### src/rtl/tmcc_sync_if.sv
// rtl/tmcc_sync_if.sv - TMCC synchroniser bit-stream input and frame-field output bundle
// Signals:
//   ce        : clock enable, nothing in the synchroniser updates while low
//   valid_raw : raw carries a demapped TMCC bit this cycle
//   raw       : hard-decision TMCC bit
//   valid_o   : one-cycle pulse, frame fields valid
//   tmcc_info : frame bits B20..B121, B20 is the MSB
//   seg_type  : frame bits B17..B19, B17 is the MSB
//   frame_odd : 1 when the frame sync was w1, 0 when w0
//   locked    : synchroniser is in LOCK
interface tmcc_sync_if;
  logic         ce;
  logic         valid_raw;
  logic         raw;
  logic         valid_o;
  logic [101:0] tmcc_info;
  logic [2:0]   seg_type;
  logic         frame_odd;
  logic         locked;

  modport master (
    output ce, valid_raw, raw,
    input  valid_o, tmcc_info, seg_type, frame_odd, locked
  );

  modport slave (
    input  ce, valid_raw, raw,
    output valid_o, tmcc_info, seg_type, frame_odd, locked
  );
endinterface

### src/rtl/tmcc_sync.sv
// rtl/tmcc_sync.sv - TMCC bit-level frame synchroniser (HUNT/VERIFY/LOCK)
// Ports:
//   i_clk   : system clock
//   i_rst_n : asynchronous active-low reset
//   bus     : tmcc_sync_if.slave; ce/valid_raw/raw in,
//             valid_o/tmcc_info/seg_type/frame_odd/locked out
module tmcc_sync #(
  parameter int LOCK_CNT   = 2,
  parameter int UNLOCK_CNT = 3,
  parameter int MAX_ERR    = 0
) (
  input  logic       i_clk,
  input  logic       i_rst_n,
  tmcc_sync_if.slave bus
);

  localparam logic [15:0] W0       = 16'b0011_0101_1110_1110;
  localparam logic [15:0] W1       = ~W0;
  localparam logic [7:0]  POS_SYNC = 8'd16;
  localparam logic [7:0]  POS_LAST = 8'd203;

  typedef enum logic [1:0] {ST_HUNT, ST_VERIFY, ST_LOCK} state_t;

  state_t         r_state;
  state_t         w_state_n;
  logic [15:0]    r_sr;
  logic [7:0]     r_pos;
  logic [2:0]     r_good;
  logic [2:0]     r_miss;
  logic           r_sync_ok;
  logic           r_odd_sh;
  logic [2:0]     r_seg_sh;
  logic [101:0]   r_info_sh;
  logic           r_valid;
  logic [101:0]   r_info;
  logic [2:0]     r_seg;
  logic           r_odd;
  logic           r_locked;

  logic           w_acc;
  logic [15:0]    w_sr_n;
  logic           w_m0;
  logic           w_m1;
  logic           w_match;
  logic [7:0]     w_pos_inc;
  logic [2:0]     w_good_inc;
  logic [2:0]     w_miss_inc;
  logic [7:0]     w_pos_n;
  logic [2:0]     w_good_n;
  logic [2:0]     w_miss_n;
  logic           w_sync_ok_n;
  logic           w_odd_n;
  logic           w_emit;
  logic           w_cap;

  function automatic logic [4:0] popcnt16(input logic [15:0] v);
    logic [4:0] c;
    c = 5'd0;
    for (int i = 0; i < 16; i++) c = c + {4'd0, v[i]};
    return c;
  endfunction

  assign w_acc      = bus.ce && bus.valid_raw;
  assign w_sr_n     = {r_sr[14:0], bus.raw};
  assign w_m0       = popcnt16(w_sr_n ^ W0) <= 5'(MAX_ERR);
  assign w_m1       = popcnt16(w_sr_n ^ W1) <= 5'(MAX_ERR);
  assign w_match    = w_m0 || w_m1;
  assign w_pos_inc  = (r_pos == POS_LAST) ? 8'd0 : r_pos + 8'd1;
  assign w_good_inc = r_good + 3'd1;
  assign w_miss_inc = r_miss + 3'd1;
  // Field capture only makes sense once pos tracks a frame.
  assign w_cap      = w_acc && (r_state != ST_HUNT);
  assign w_emit     = w_acc && (r_state == ST_LOCK) && (w_pos_inc == POS_LAST) && r_sync_ok;

  always_comb begin
    w_state_n   = r_state;
    w_pos_n     = r_pos;
    w_good_n    = r_good;
    w_miss_n    = r_miss;
    w_sync_ok_n = r_sync_ok;
    w_odd_n     = r_odd_sh;
    if (w_acc) begin
      case (r_state)
        ST_HUNT: begin
          if (w_match) begin
            w_pos_n  = POS_SYNC;
            w_good_n = 3'd1;
            w_odd_n  = !w_m0;    // w0 wins when both words are within tolerance
            if (LOCK_CNT == 1) begin
              w_state_n   = ST_LOCK;
              w_miss_n    = 3'd0;
              w_sync_ok_n = 1'b1;
            end else begin
              w_state_n = ST_VERIFY;
            end
          end
        end
        ST_VERIFY: begin
          w_pos_n = w_pos_inc;
          if (w_pos_inc == POS_SYNC) begin
            if (w_match) begin
              w_good_n = w_good_inc;
              w_odd_n  = !w_m0;
              if (w_good_inc == 3'(LOCK_CNT)) begin
                w_state_n   = ST_LOCK;
                w_miss_n    = 3'd0;
                w_sync_ok_n = 1'b1;
              end
            end else begin
              // The failing window is not re-tested; hunting restarts on the next bit.
              w_state_n   = ST_HUNT;
              w_good_n    = 3'd0;
              w_miss_n    = 3'd0;
              w_sync_ok_n = 1'b0;
            end
          end
        end
        ST_LOCK: begin
          w_pos_n = w_pos_inc;
          if (w_pos_inc == POS_SYNC) begin
            if (w_match) begin
              w_miss_n    = 3'd0;
              w_sync_ok_n = 1'b1;
              w_odd_n     = !w_m0;
            end else begin
              w_miss_n    = w_miss_inc;
              w_sync_ok_n = 1'b0;
              if (w_miss_inc == 3'(UNLOCK_CNT)) begin
                w_state_n = ST_HUNT;
                w_good_n  = 3'd0;
                w_miss_n  = 3'd0;
              end
            end
          end
        end
        default: w_state_n = ST_HUNT;
      endcase
    end
  end

  always_ff @(posedge i_clk or negedge i_rst_n) begin
    if (!i_rst_n) begin
      r_state <= ST_HUNT;
    end else begin
      r_state <= w_state_n;
    end
  end

  always_ff @(posedge i_clk or negedge i_rst_n) begin
    if (!i_rst_n) begin
      r_sr      <= 16'd0;
      r_pos     <= 8'd0;
      r_good    <= 3'd0;
      r_miss    <= 3'd0;
      r_sync_ok <= 1'b0;
      r_odd_sh  <= 1'b0;
      r_seg_sh  <= 3'd0;
      r_info_sh <= 102'd0;
      r_valid   <= 1'b0;
      r_info    <= 102'd0;
      r_seg     <= 3'd0;
      r_odd     <= 1'b0;
      r_locked  <= 1'b0;
    end else begin
      if (w_acc) r_sr <= w_sr_n;
      r_pos     <= w_pos_n;
      r_good    <= w_good_n;
      r_miss    <= w_miss_n;
      r_sync_ok <= w_sync_ok_n;
      r_odd_sh  <= w_odd_n;
      if (w_cap && (w_pos_inc >= 8'd17) && (w_pos_inc <= 8'd19))
        r_seg_sh <= {r_seg_sh[1:0], bus.raw};
      if (w_cap && (w_pos_inc >= 8'd20) && (w_pos_inc <= 8'd121))
        r_info_sh <= {r_info_sh[100:0], bus.raw};
      // A pulse raised just before ce drops is held until ce returns.
      if (bus.ce) r_valid <= w_emit;
      if (w_emit) begin
        r_info <= r_info_sh;
        r_seg  <= r_seg_sh;
        r_odd  <= r_odd_sh;
      end
      r_locked <= (w_state_n == ST_LOCK);
    end
  end

  assign bus.valid_o   = r_valid;
  assign bus.tmcc_info = r_info;
  assign bus.seg_type  = r_seg;
  assign bus.frame_odd = r_odd;
  assign bus.locked    = r_locked;

endmodule

### src/flat_wrapper.sv
// flat-port wrapper written by rule: the top's interface ports become plain ports
module tmcc_sync_flat 
#(
  parameter int LOCK_CNT   = 2,
  parameter int UNLOCK_CNT = 3,
  parameter int MAX_ERR    = 0
)
  (i_clk, i_rst_n, bus_ce, bus_valid_raw, bus_raw, bus_valid_o, bus_tmcc_info, bus_seg_type, bus_frame_odd, bus_locked);
  tmcc_sync_if bus_i ();
  input  logic i_clk;
  input  logic i_rst_n;
  input wire logic [$bits(bus_i.ce)-1:0] bus_ce;
  input wire logic [$bits(bus_i.valid_raw)-1:0] bus_valid_raw;
  input wire logic [$bits(bus_i.raw)-1:0] bus_raw;
  output wire logic [$bits(bus_i.valid_o)-1:0] bus_valid_o;
  output wire logic [$bits(bus_i.tmcc_info)-1:0] bus_tmcc_info;
  output wire logic [$bits(bus_i.seg_type)-1:0] bus_seg_type;
  output wire logic [$bits(bus_i.frame_odd)-1:0] bus_frame_odd;
  output wire logic [$bits(bus_i.locked)-1:0] bus_locked;
  assign bus_i.ce = bus_ce;
  assign bus_i.valid_raw = bus_valid_raw;
  assign bus_i.raw = bus_raw;
  assign bus_valid_o = bus_i.valid_o;
  assign bus_tmcc_info = bus_i.tmcc_info;
  assign bus_seg_type = bus_i.seg_type;
  assign bus_frame_odd = bus_i.frame_odd;
  assign bus_locked = bus_i.locked;
  tmcc_sync #(.LOCK_CNT(LOCK_CNT), .UNLOCK_CNT(UNLOCK_CNT), .MAX_ERR(MAX_ERR)) u_core (.i_clk(i_clk), .i_rst_n(i_rst_n), .bus(bus_i));
endmodule
### config.mk
export PLATFORM = ihp-sg13g2
export DESIGN_NAME = tmcc_sync_flat
export DESIGN_NICKNAME = d
export VERILOG_FILES = /design/src/rtl/tmcc_sync_if.sv /design/src/rtl/tmcc_sync.sv /design/src/flat_wrapper.sv
export SDC_FILE = /design/constraint.sdc
export NUM_CORES = 1
export LEC_CHECK = 0
export CAP_MARGIN = 20
export CORE_MARGIN = 20
export CORE_UTILIZATION = 55
export DETAILED_ROUTE_END_ITERATION = 16
export DONT_BUFFER_PORTS = 1
export PLACE_DENSITY_LB_ADDON = 0.25
export SKIP_LAST_GASP = 1
export SYNTH_ARGS = -nofsm -noshare
export SYNTH_HDL_FRONTEND = slang
export SYNTH_SLANG_ARGS = --single-unit
### constraint.sdc
create_clock -name i_clk -period 2.45 [get_ports i_clk]
set_input_delay 0.245 -clock i_clk [delete_from_list [all_inputs] [get_ports i_clk]]
set_output_delay 0.245 -clock i_clk [all_outputs]
set_load 0.03 [all_outputs]
==> flow_summary_export.csv, run 1 <==
group,metric,value,unit
worst_setup_path,cp-start-kind,"register",
timing,rsz0062_at_grt,"true",
worst_setup_path,reg2reg_slack,-150,ps
power_and_ir_drop,vdd_drop_max,16450,µV
layout,diodes,0,
worst_setup_path,slowest_delay,190,ps
clocking,clk_path_buf_depth,3,
job,cap_violations,0,
timing,final-setup-viol-count,18,
timing,period_minus_slack,2598,ps
outcome,status,"finished with violations",
clocking,postCtsHoldBufs,0,
logic_synthesis,yosysUniqueCellTypes,30,
power_and_ir_drop,leakage,964.9,nW
die,die_h,227.0,µm
layout,final_net_count,880,
die,io_pins,113,
worst_setup_path,worstPathMaxFanout,8,
global_route,grt_overflow,0,
detailed_routing,routed_wl,28900,µm
hold_path,hold_path.class,"input port to asynchronous set/reset pin",
logic_synthesis,synth_fp_nets,805,
clocking,cts_made_buffers,40,
clocking,cts.sinks,246,
timing,tns,-1503,ps
logic_synthesis,postSynthAreaPerCell,24.03,µm²
timing,skew,8.190,ps
outcome,violations,"negative setup slack",
logic_synthesis,postSynthCellCount,800,
clocking,root_buffer,"buf_8",
worst_setup_path,arrival,2760,ps
worst_setup_path,path_depth,19,
global_route,grt_max_degree,247,
worst_setup_path,cp_top_family,"buffers and inverters",
logic_synthesis,syn_area,19230,µm²
clocking,clk_pin_slew_worst_paths,20,ps
logic_synthesis,ys_ff_latch,246,
placement,dp_hpwl,20000,µm
detailed_routing,vias,6228,
timing,fin_crit_sh,1.060,
worst_setup_path,critical_path_class,"register to register",
die,fp.dieW,227.0,µm
timing,maxSlewViolCount,0,
detailed_routing,wl_per_cell,33.02,µm
die,nWellTaps,0,
clocking,cts_tree,"built",
placement,place_area,19310,µm²
detailed_routing,vias_per_cell,7.118,
detailed_routing,postRouteAntennaNets,0,
power_and_ir_drop,p_per_area,540.6,nW/µm²
detailed_routing,drtIter0Drc,334,
global_route,grt_pass1_vias,6366,
die,initial_utilization,0.5675,
logic_synthesis,seq_area_frac_synth,0.6269,
worst_setup_path,path_buf_inv,6,
layout,regArea,12050,µm²
clocking,clock_latency,290,ps
worst_setup_path,required,2610,ps
placement,gp_congestion,0.5092,
global_route,grt_pass1_wl,44980,µm
clocking,h-tree-depth,3,
die,die_area,51510,µm²
worst_setup_path,crit_top_cell,"buf_1",
timing,timing.final.ws_setup,-148.0,ps
layout,syn_to_final_growth,9.759,%
worst_setup_path,crit_slowest_cell,"dfrbpq_2",
timing,clock.fmax,384.9,MHz
logic_synthesis,synth-main-ff-cell,"dfrbpq_1",
layout,fillers,1481,
timing,hold_violations,0,
layout,design_area,21100,µm²
detailed_routing,drc,0,
die,rows,48,
global_route,antenna_found_initial,0,
layout,layout-drive-gt1-share,0.07314,
die,core,33880,µm²
timing,drv_fanout,0,
worst_setup_path,worstPathCellList,"xor2_1, xnor2_1, xnor2_1, buf_1, nand3_1, nand4_1, nand3b_1, buf_4, xor2_1, buf_1, mux2_1, a221oi_1, a221oi_1, buf_4, buf_1, and2_2, buf_1, a22oi_1, o21ai_1",
logic_synthesis,ys_warn_count,1,
timing,worst_pin_slew,370.6,ps
detailed_routing,first_pass_iters,5,
worst_setup_path,endpoint_kind,"register",
timing,maxSlewHeadroom,0.8522,
worst_setup_path,rr_worst_depth,19,
global_route,grt_use_total,0.07365,
placement,numPortBuffers,0,
layout,multiInputGateArea,6526,µm²
==> path summary, 6_finish.rpt <==
path	end	start
max	u_core.r_good[1]	u_core.r_sr[1]
min	u_core.bus.tmcc_info[17]	i_rst_n
max reg2reg	u_core.r_good[1]	u_core.r_sr[1]
min reg2reg	u_core.r_miss[2]	u_core.r_miss[2]
max in group asynchronous	u_core.r_seg_sh[2]	i_rst_n
min in group i_clk	u_core.r_info_sh[0]	bus_raw
==> state kept, by name, indices dropped and copies added (netlist names) <==
name                  count
u_core.r_sr              15
u_core.bus.seg_type       3
u_core.bus.frame_odd      1
u_core.r_miss             3
u_core.bus.valid_o        1
u_core.r_odd_sh           1
u_core.r_sync_ok          1
u_core.r_pos              8
u_core.bus.tmcc_info    102
u_core.bus.locked         1
u_core.r_info_sh        102
u_core.r_seg_sh           3
u_core.r_good             3
u_core.r_state            2
==> cells by family (layout without fill, tap and decap cells) <==
group                  count (synthesis)  after routing  share of synthesized area
XOR/XNOR                              17             17                    0.01284
multiplexers                         230            230                     0.2171
flip-flops                           246            246                     0.6269
AO/OA/AOI/OAI                         83             83                    0.04321
AND/OR/NAND/NOR                      145            145                    0.06531
buffers and inverters                 79            154                    0.03473
==> synth_stat cells (all sizes together) (6+ instances only) <==
cell type	number	area, µm²
a22oi	9	97.64
a221oi	8	116.1
a21oi	14	127.0
nor2	33	243.1
nand2b	6	54.43
xor2	7	101.6
mux2	230	4173
nand2	35	254.0
dfrbpq	246	12050
o21ai	47	426.4
nor3	8	72.58
nand3	18	163.3
buf	66	596.9
and2	16	145.2
inv	13	70.76
xnor2	10	145.2
==> through the flow <==
stage / setup slack (ps) / hold WS [ps] / power (mW) / util / instances
floorplan: -44.51 / 270.0 / 7.578 / - / 800
global placement: -31.12 / 280.9 / 7.795 / 0.5698 / 819
detailed placement: -228.7 / 313.2 / 7.935 / 0.5698 / 819
CTS: -89.63 / 65.67 / 11.33 / 0.6214 / 869
global route: -365.6 / 65.25 / 11.76 / 0.6229 / 875
finish: -148.0 / 78.44 / 11.41 / 0.6229 / 875
==> power by group <==
| group | total [mW] | switching (mW) | internal, mW |
|---|---|---|---|
| Combinational | 2.20 | 1.08 | 1.12 |
| Sequential | 5.92 | 0.169 | 5.75 |
| Clock | 3.29 | 1.12 | 2.17 |
| Total | 11.4 | 2.37 | 9.04 |
==> area by class of cell <==
| type | count | area share |
|---|---|---|
| clock inverters | 1 | 0.0003439 |
| flip-flops and latches | 246 | 0.5713 |
| multi-input cells | 475 | 0.3093 |
| repair buffers | 99 | 0.03689 |
| inverters | 13 | 0.003353 |
| clock buffers | 41 | 0.07885 |
==> what timing repair did <==
action | in CTS | in global routing
setup endpoints to repair | 13 | 52
endpoints found under the hold margin | 0 | 0
pin swaps | 13 | 16
setup buffers | 8 | 7
gates resized for setup | 3 | 3
==> cells in the final DEF (no fill, tap or decap), drive strengths merged, types with 8 or more instances in the layout <==
master,Yosys,routed
buf,66,140
dfrbpq,246,246
inv,13,14
o21ai,47,47
nand2,35,35
nor3,8,8
mux2,230,230
and2,16,16
xnor2,10,10
a22oi,9,9
a221oi,8,8
nor2,33,33
a21oi,14,14
nand3,18,18
==> routing by layer <==
layer   track usage  part of all wire  wire (µm)
Metal2       0.1928              0.55      15830
Metal3       0.1110              0.43      12320
Metal4            0             0.025        719
Metal5            0           0.00066         19
Power figures use the tool's default switching activity.
==> inputs of run 2 (changes only) <==
Settings changed: CORE_UTILIZATION 55 to 30.
==> run 2 against run 1 <==
Effect of this change:
- the flow still finishes with violations (negative setup slack)
- utilization down 29 points
- via count is 5.9% lower
- clock power up 2%
- design area rose by 0.35%
- register-to-register slack improved by 90 ps
- routed wire length grew 6.4%
- sequential share of layout area shrank 0.22 points
- largest cell class unchanged
==> flow_summary_export.csv, run 2 (synthesis gave the netlist of run 1 again) <==
group,metric,value,unit
die,core,63110,µm²
timing,rsz0062_at_grt,"true",
worst_setup_path,critical_path_class,"register to register",
clocking,h-tree-depth,3,
layout,final_util,0.3355,
detailed_routing,vias,5859,
global_route,grt_pass1_vias,6390,
placement,dp_hpwl,20540,µm
hold_path,hold_path.class,"input port to register",
layout,fin_cells,877,
timing,clock.fmax,399.1,MHz
global_route,metal3_usage,0.08026,
detailed_routing,drtIter0Drc,265,
placement,numPortBuffers,0,
outcome,violations,"negative setup slack",
timing,final-setup-viol-count,15,
worst_setup_path,arrival,2680,ps
layout,mostFrequentLayoutCell,"dfrbpq_1",
power_and_ir_drop,clkPwrFrac,0.292,
power_and_ir_drop,power_frac_comb,0.191,
layout,multiInputGateArea,6539,µm²
power_and_ir_drop,switching_power,2.360,mW
placement,dp.cells,820,
placement,gp_congestion,0.4728,
layout,fillers,3826,
worst_setup_path,endpoint_kind,"register",
global_route,grt_use_total,0.04707,
detailed_routing,metal2Wirelength,16060,µm
layout,final_net_count,882,
power_and_ir_drop,leakage,2770,nW
clocking,root_buffer,"buf_8",
power_and_ir_drop,power.internal,9.081,mW
timing,drv_fanout,0,
detailed_routing,vias_per_cell,6.681,
detailed_routing,postRouteAntennaNets,0,
timing,hold_violations,0,
detailed_routing,first_pass_iters,4,
timing,maxSlewHeadroom,0.8335,
clocking,clk_pin_slew_worst_paths,30,ps
layout,diodes,0,
die,nWellTaps,0,
outcome,status,"finished with violations",
worst_setup_path,required,2630,ps
global_route,grt_overflow,0,
worst_setup_path,slowest_delay,200,ps
worst_setup_path,worstPathCellList,"xor2_1, buf_2, xor2_1, nand2_1, a221oi_1, a21oi_1, nor2_2, xor2_1, buf_1, buf_1, mux2_1, a221oi_1, a221oi_1, buf_2, buf_1, o21ai_1, buf_8, mux2_1",
die,die_h,293.2,µm
detailed_routing,wl_per_cell,35.05,µm
timing,holdWs,77.06,ps
timing,period_minus_slack,2506,ps
die,rows,66,
timing,fin_crit_sh,1.023,
detailed_routing,routed_wl,30740,µm
clocking,clk_path_buf_depth,3,
power_and_ir_drop,vdd_drop_max,7786,µV
detailed_routing,wl_metal4,302,µm
power_and_ir_drop,power,11.44,mW
global_route,busiest_layer,"Metal2",
global_route,antenna_found_initial,0,
power_and_ir_drop,swShare,0.2062,
timing,timing.final.ws_setup,-55.86,ps
clocking,cts.sinks,246,
die,initial_utilization,0.3046,
timing,worst_pin_slew,417.4,ps
timing,maxSlewViolCount,0,
worst_setup_path,crit_slowest_cell,"a221oi_1",
worst_setup_path,worstPathMaxFanout,8,
clocking,postCtsHoldBufs,0,
job,cap_violations,0,
placement,place_ws,-152.9,ps
layout,layout_common_cells,"dfrbpq_1 (246), mux2_1 (230), buf_1 (76)",
global_route,grt_use_metal2,0.1109,
power_and_ir_drop,seq_power_share,0.517,
layout,layout-drive-gt1-share,0.08666,
die,fp.dieW,293.2,µm
timing,skew,9.800,ps
worst_setup_path,cp-start-kind,"register",
layout,syn_to_final_growth,10.15,%
clocking,clock_latency,300,ps
detailed_routing,metal3WireLength,14380,µm
die,io_pins,113,
global_route,grt_pass1_wl,47050,µm
global_route,grt_max_degree,247,
clocking,cts_made_buffers,40,
die,die_area,85940,µm²
power_and_ir_drop,p_per_area,540.4,nW/µm²
clocking,cts_tree,"built",
global_route,use_metal4,0,
layout,regArea,12050,µm²
detailed_routing,drc,0,
[run 2: final cells by class]
| class | count | area share |
|---|---|---|
| Multi-Input combinational cell | 475 | 0.3088 |
| Clock inverter | 1 | 0.0003427 |
| Inverter | 13 | 0.003342 |
| Sequential cell | 246 | 0.5691 |
| Clock buffer | 41 | 0.07857 |
| Timing Repair Buffer | 101 | 0.03984 |
[run 2: path summary, 6_finish.rpt]
kind,start,end,depth (start not counted),slack [ps]
min in group asynchronous,i_rst_n,u_core.r_info_sh[18],0,90
worst max-delay path,u_core.r_sr[1],u_core.r_pos[7],18,-60
max in group asynchronous,i_rst_n,u_core.bus.tmcc_info[89],0,2120
worst max register to register,u_core.r_sr[1],u_core.r_pos[7],18,-60
worst min-delay path,bus_raw,u_core.r_seg_sh[0],1,80
worst min register to register,u_core.r_miss[2],u_core.r_miss[2],2,300
[run 2: critical path: cells and delay by family, from the launching register on]
family / cells / cell delay [ps]
compound gates: 5 / 660
buf+inv: 6 / 580
xor+xnor: 3 / 460
mux: 2 / 300
flops: 1 / 180
simple gates: 2 / 180
[run 2: repair_timing]
action | CTS | global route
pin swaps | 16 | 8
setup endpoints to repair | 17 | 50
resized for setup | 3 | 5
cloned | 0 | 0
setup buffers | 14 | 2
[run 2: through the flow]
step	area [µm²]	TNS (ps)
6_report	21180	-391.7
2_1_floorplan	19250	-108.6
4_1_cts	21140	-9.621
3_3_place_gp	19360	-274.0
5_1_grt	21180	-3722
3_5_place_dp	19360	-1280
[run 2: power groups by stage]
| stage | registers, mW | logic (mW) | clock network [mW] |
|---|---|---|---|
| 6_report | 5.91 | 2.19 | 3.34 |
| 5_1_grt | 5.95 | 2.40 | 3.56 |
| 4_1_cts | 5.92 | 2.15 | 3.40 |
| 3_5_place_dp | 5.96 | 2.02 | 0 |
| 3_3_place_gp | 5.96 | 2.00 | 0 |
| 2_1_floorplan | 5.85 | 1.73 | 0 |
[run 2: routing by layer]
layer,share of wire,up-vias
Metal5,0,-
Metal4,0.0098,0
Metal3,0.47,55
Metal2,0.52,2651
Metal1,-,3153
==> inputs of run 3 (changes only) <==
--- a/config.mk
+++ b/config.mk
@@ -11,5 +11,5 @@
 export DETAILED_ROUTE_END_ITERATION = 16
 export DONT_BUFFER_PORTS = 1
-export PLACE_DENSITY_LB_ADDON = 0.25
+export PLACE_DENSITY = 0.55
 export SKIP_LAST_GASP = 1
 export SYNTH_ARGS = -nofsm -noshare
==> constraint.sdc (replaced) <==
create_clock -name i_clk -period 2.45 [get_ports i_clk]
set_input_delay 0.245 -clock i_clk [delete_from_list [all_inputs] [get_ports i_clk]]
set_output_delay 0.245 -clock i_clk [all_outputs]
set_load 0.02 [all_outputs]
==> run 3 against run 2 <==
Effect of this change:
- the flow still finishes with violations (negative setup slack)
- maximum frequency fell by 0.34%
- register-to-register slack barely moved
- combinational power fell by 4%
- clock skew fell by 4.5 ps
- non-clock buffer count fell by 8
- clock-buffer cell count did not move
- worst setup slack got worse by 8.5 ps
- cell count fell by 0.91%
- critical path depth rose by 1
- via count barely moved
- critical path type unchanged
- largest cell class unchanged
- highest routed layer unchanged
==> flow_summary_export.csv, run 3 (synthesis gave the netlist of run 1 again) <==
group,metric,value,unit
layout,syn_to_final_growth,10.23,%
timing,worst_pin_slew,336.4,ps
layout,final_net_count,874,
die,fp.dieW,293.2,µm
layout,mostFrequentLayoutCell,"dfrbpq_1",
power_and_ir_drop,vdd_drop_max,10690,µV
placement,dp_hpwl,20510,µm
power_and_ir_drop,power_frac_comb,0.186,
worst_setup_path,worstPathMaxFanout,8,
power_and_ir_drop,power.internal,9.026,mW
worst_setup_path,endpoint_kind,"register",
timing,period_minus_slack,2514,ps
clocking,clk_pin_slew_worst_paths,30,ps
die,initial_utilization,0.3046,
clocking,cts.sinks,246,
clocking,clk_path_buf_depth,3,
clocking,postCtsHoldBufs,0,
global_route,grt_pass1_vias,6353,
detailed_routing,drc,0,
outcome,violations,"negative setup slack",
clocking,cts_made_buffers,40,
detailed_routing,drtIter0Drc,254,
timing,final-setup-viol-count,13,
die,die_area,85940,µm²
outcome,status,"finished with violations",
placement,place_ws,-131.3,ps
worst_setup_path,reg2reg_slack,-60,ps
detailed_routing,vias_per_cell,6.741,
detailed_routing,first_pass_iters,4,
timing,rsz0062_at_grt,"true",
die,io_pins,113,
timing,maxSlewHeadroom,0.8658,
global_route,grt_use_total,0.04587,
clocking,h-tree-depth,3,
timing,maxSlewViolCount,0,
placement,place_area,19370,µm²
placement,gp_congestion,0.4720,
power_and_ir_drop,switching_power,2.331,mW
worst_setup_path,critical_path_class,"register to register",
power_and_ir_drop,clkPwrFrac,0.294,
die,die_h,293.2,µm
worst_setup_path,cp-start-kind,"register",
timing,skew,5.271,ps
timing,clock.fmax,397.7,MHz
detailed_routing,wl_per_cell,35.02,µm
placement,numPortBuffers,0,
die,nWellTaps,0,
worst_setup_path,regToRegStartpoint,"u_core.r_sr[4]",
die,rows,66,
die,core,63110,µm²
worst_setup_path,arrival,2670,ps
detailed_routing,postRouteAntennaNets,0,
timing,tns,-335.1,ps
timing,fin_crit_sh,1.026,
power_and_ir_drop,swShare,0.2052,
global_route,grt_overflow,0,
layout,layout_common_cells,"dfrbpq_1 (244), mux2_1 (230), buf_1 (69)",
layout,layout-drive-gt1-share,0.09321,
layout,diodes,0,
worst_setup_path,rr_worst_depth,19,
timing,timing.final.ws_setup,-64.41,ps
global_route,antenna_found_initial,0,
detailed_routing,vias,5858,
worst_setup_path,required,2610,ps
clocking,clock_latency,290,ps
detailed_routing,routed_wl,30440,µm
layout,design_area,21190,µm²
power_and_ir_drop,leakage,2775,nW
worst_setup_path,reg2reg_to,"u_core.r_miss[1]",
clocking,root_buffer,"buf_8",
global_route,grt_max_degree,247,
timing,hold_violations,0,
layout,fillers,3825,
hold_path,hold_path.class,"input port to asynchronous set/reset pin",
clocking,cts_tree,"built",
timing,drv_fanout,0,
power_and_ir_drop,p_per_area,536.1,nW/µm²
power_and_ir_drop,seq_power_share,0.520,
global_route,grt_pass1_wl,45990,µm
job,cap_violations,0,
run 3: changes by cell type in the layout (fill, tap and decap cells not counted):
cell and change:
nor3_1 -4, dfrbpq_1 -2, buf_8 +3, dfrbpq_2 +2
nor3_2 +4, buf_1 -7, buf_2 -4
run 3: power by group through the flow:
stage          Combinational (mW)  Clock (mW)  Sequential [mW]
4_1_cts                      2.03        3.40             5.92
5_1_grt                      2.28        3.55             5.95
6_report                     2.11        3.34             5.91
2_1_floorplan                1.73           0             5.85
3_5_place_dp                 2.00           0             5.96
3_3_place_gp                 1.98           0             5.97
run 3: worst max-delay path by stage:
stage | slack, ps | startpoint | endpoint | cells past startpoint
after floorplan | -40 | bus_raw | u_core.r_good[2] | 16
after global placement | -50 | u_core.r_sr[1] | u_core.r_good[1] | 16
after detailed placement | -130 | u_core.r_sr[1] | u_core.r_good[1] | 15
after CTS | 5 | u_core.r_sr[1] | u_core.r_good[1] | 16
after global routing | -240 | u_core.r_sr[1] | u_core.r_miss[1] | 18
final | -60 | u_core.r_sr[4] | u_core.r_miss[1] | 19
run 3: critical path, cell delays in order, from the launching register on:
cell and delay, ps:
dfrbpq_1 180, xor2_1 140, buf_1 100, xor2_1 170
nand2_1 80, a221oi_1 240, a21oi_1 160, nor2_2 110
buf_1 100, xnor2_1 100, buf_1 100, mux2_1 160
a221oi_1 130, a221oi_1 70, buf_2 120, buf_8 90
buf_2 80, nor4_2 120, o21ai_1 100, o21ai_1 40
run 3: layout make-up:
class                      count  area (µm²)  area share
inverter                      13       70.76    0.003339
sequential                   246       12050      0.5688
multi-input combinational    475        6568      0.3099
timing repair buffer          93       827.4     0.03904
clock buffer                  41        1664     0.07851
clock inverter                 1       7.258   0.0003425
run 3: metrics by stage:
step	hold slack [ps]	power [mW]	util	instances
after floorplan	270.0	7.578	-	800
after detailed placement	294.0	7.961	0.3069	817
final	87.24	11.36	0.3358	869
after CTS	53.41	11.35	0.3339	862
after global placement	288.9	7.941	0.3069	817
after global routing	43.93	11.79	0.3358	869
run 3: what timing repair did:
| item | 4_1_cts | 5_1_grt |
|---|---|---|
| resized for setup | 1 | 14 |
| hold endpoints to repair | 0 | 0 |
| endpoints found under the setup margin | 16 | 72 |
| pin swaps | 5 | 26 |
| setup buffers | 3 | 7 |
run 3: metal layers:
metal   track usage  vias up  wire length [µm]
Metal4            0        0               409
Metal2       0.1068     2665             15770
Metal3      0.07927       56             14260
Metal5            0        -                 0
Metal1            -     3137                 -
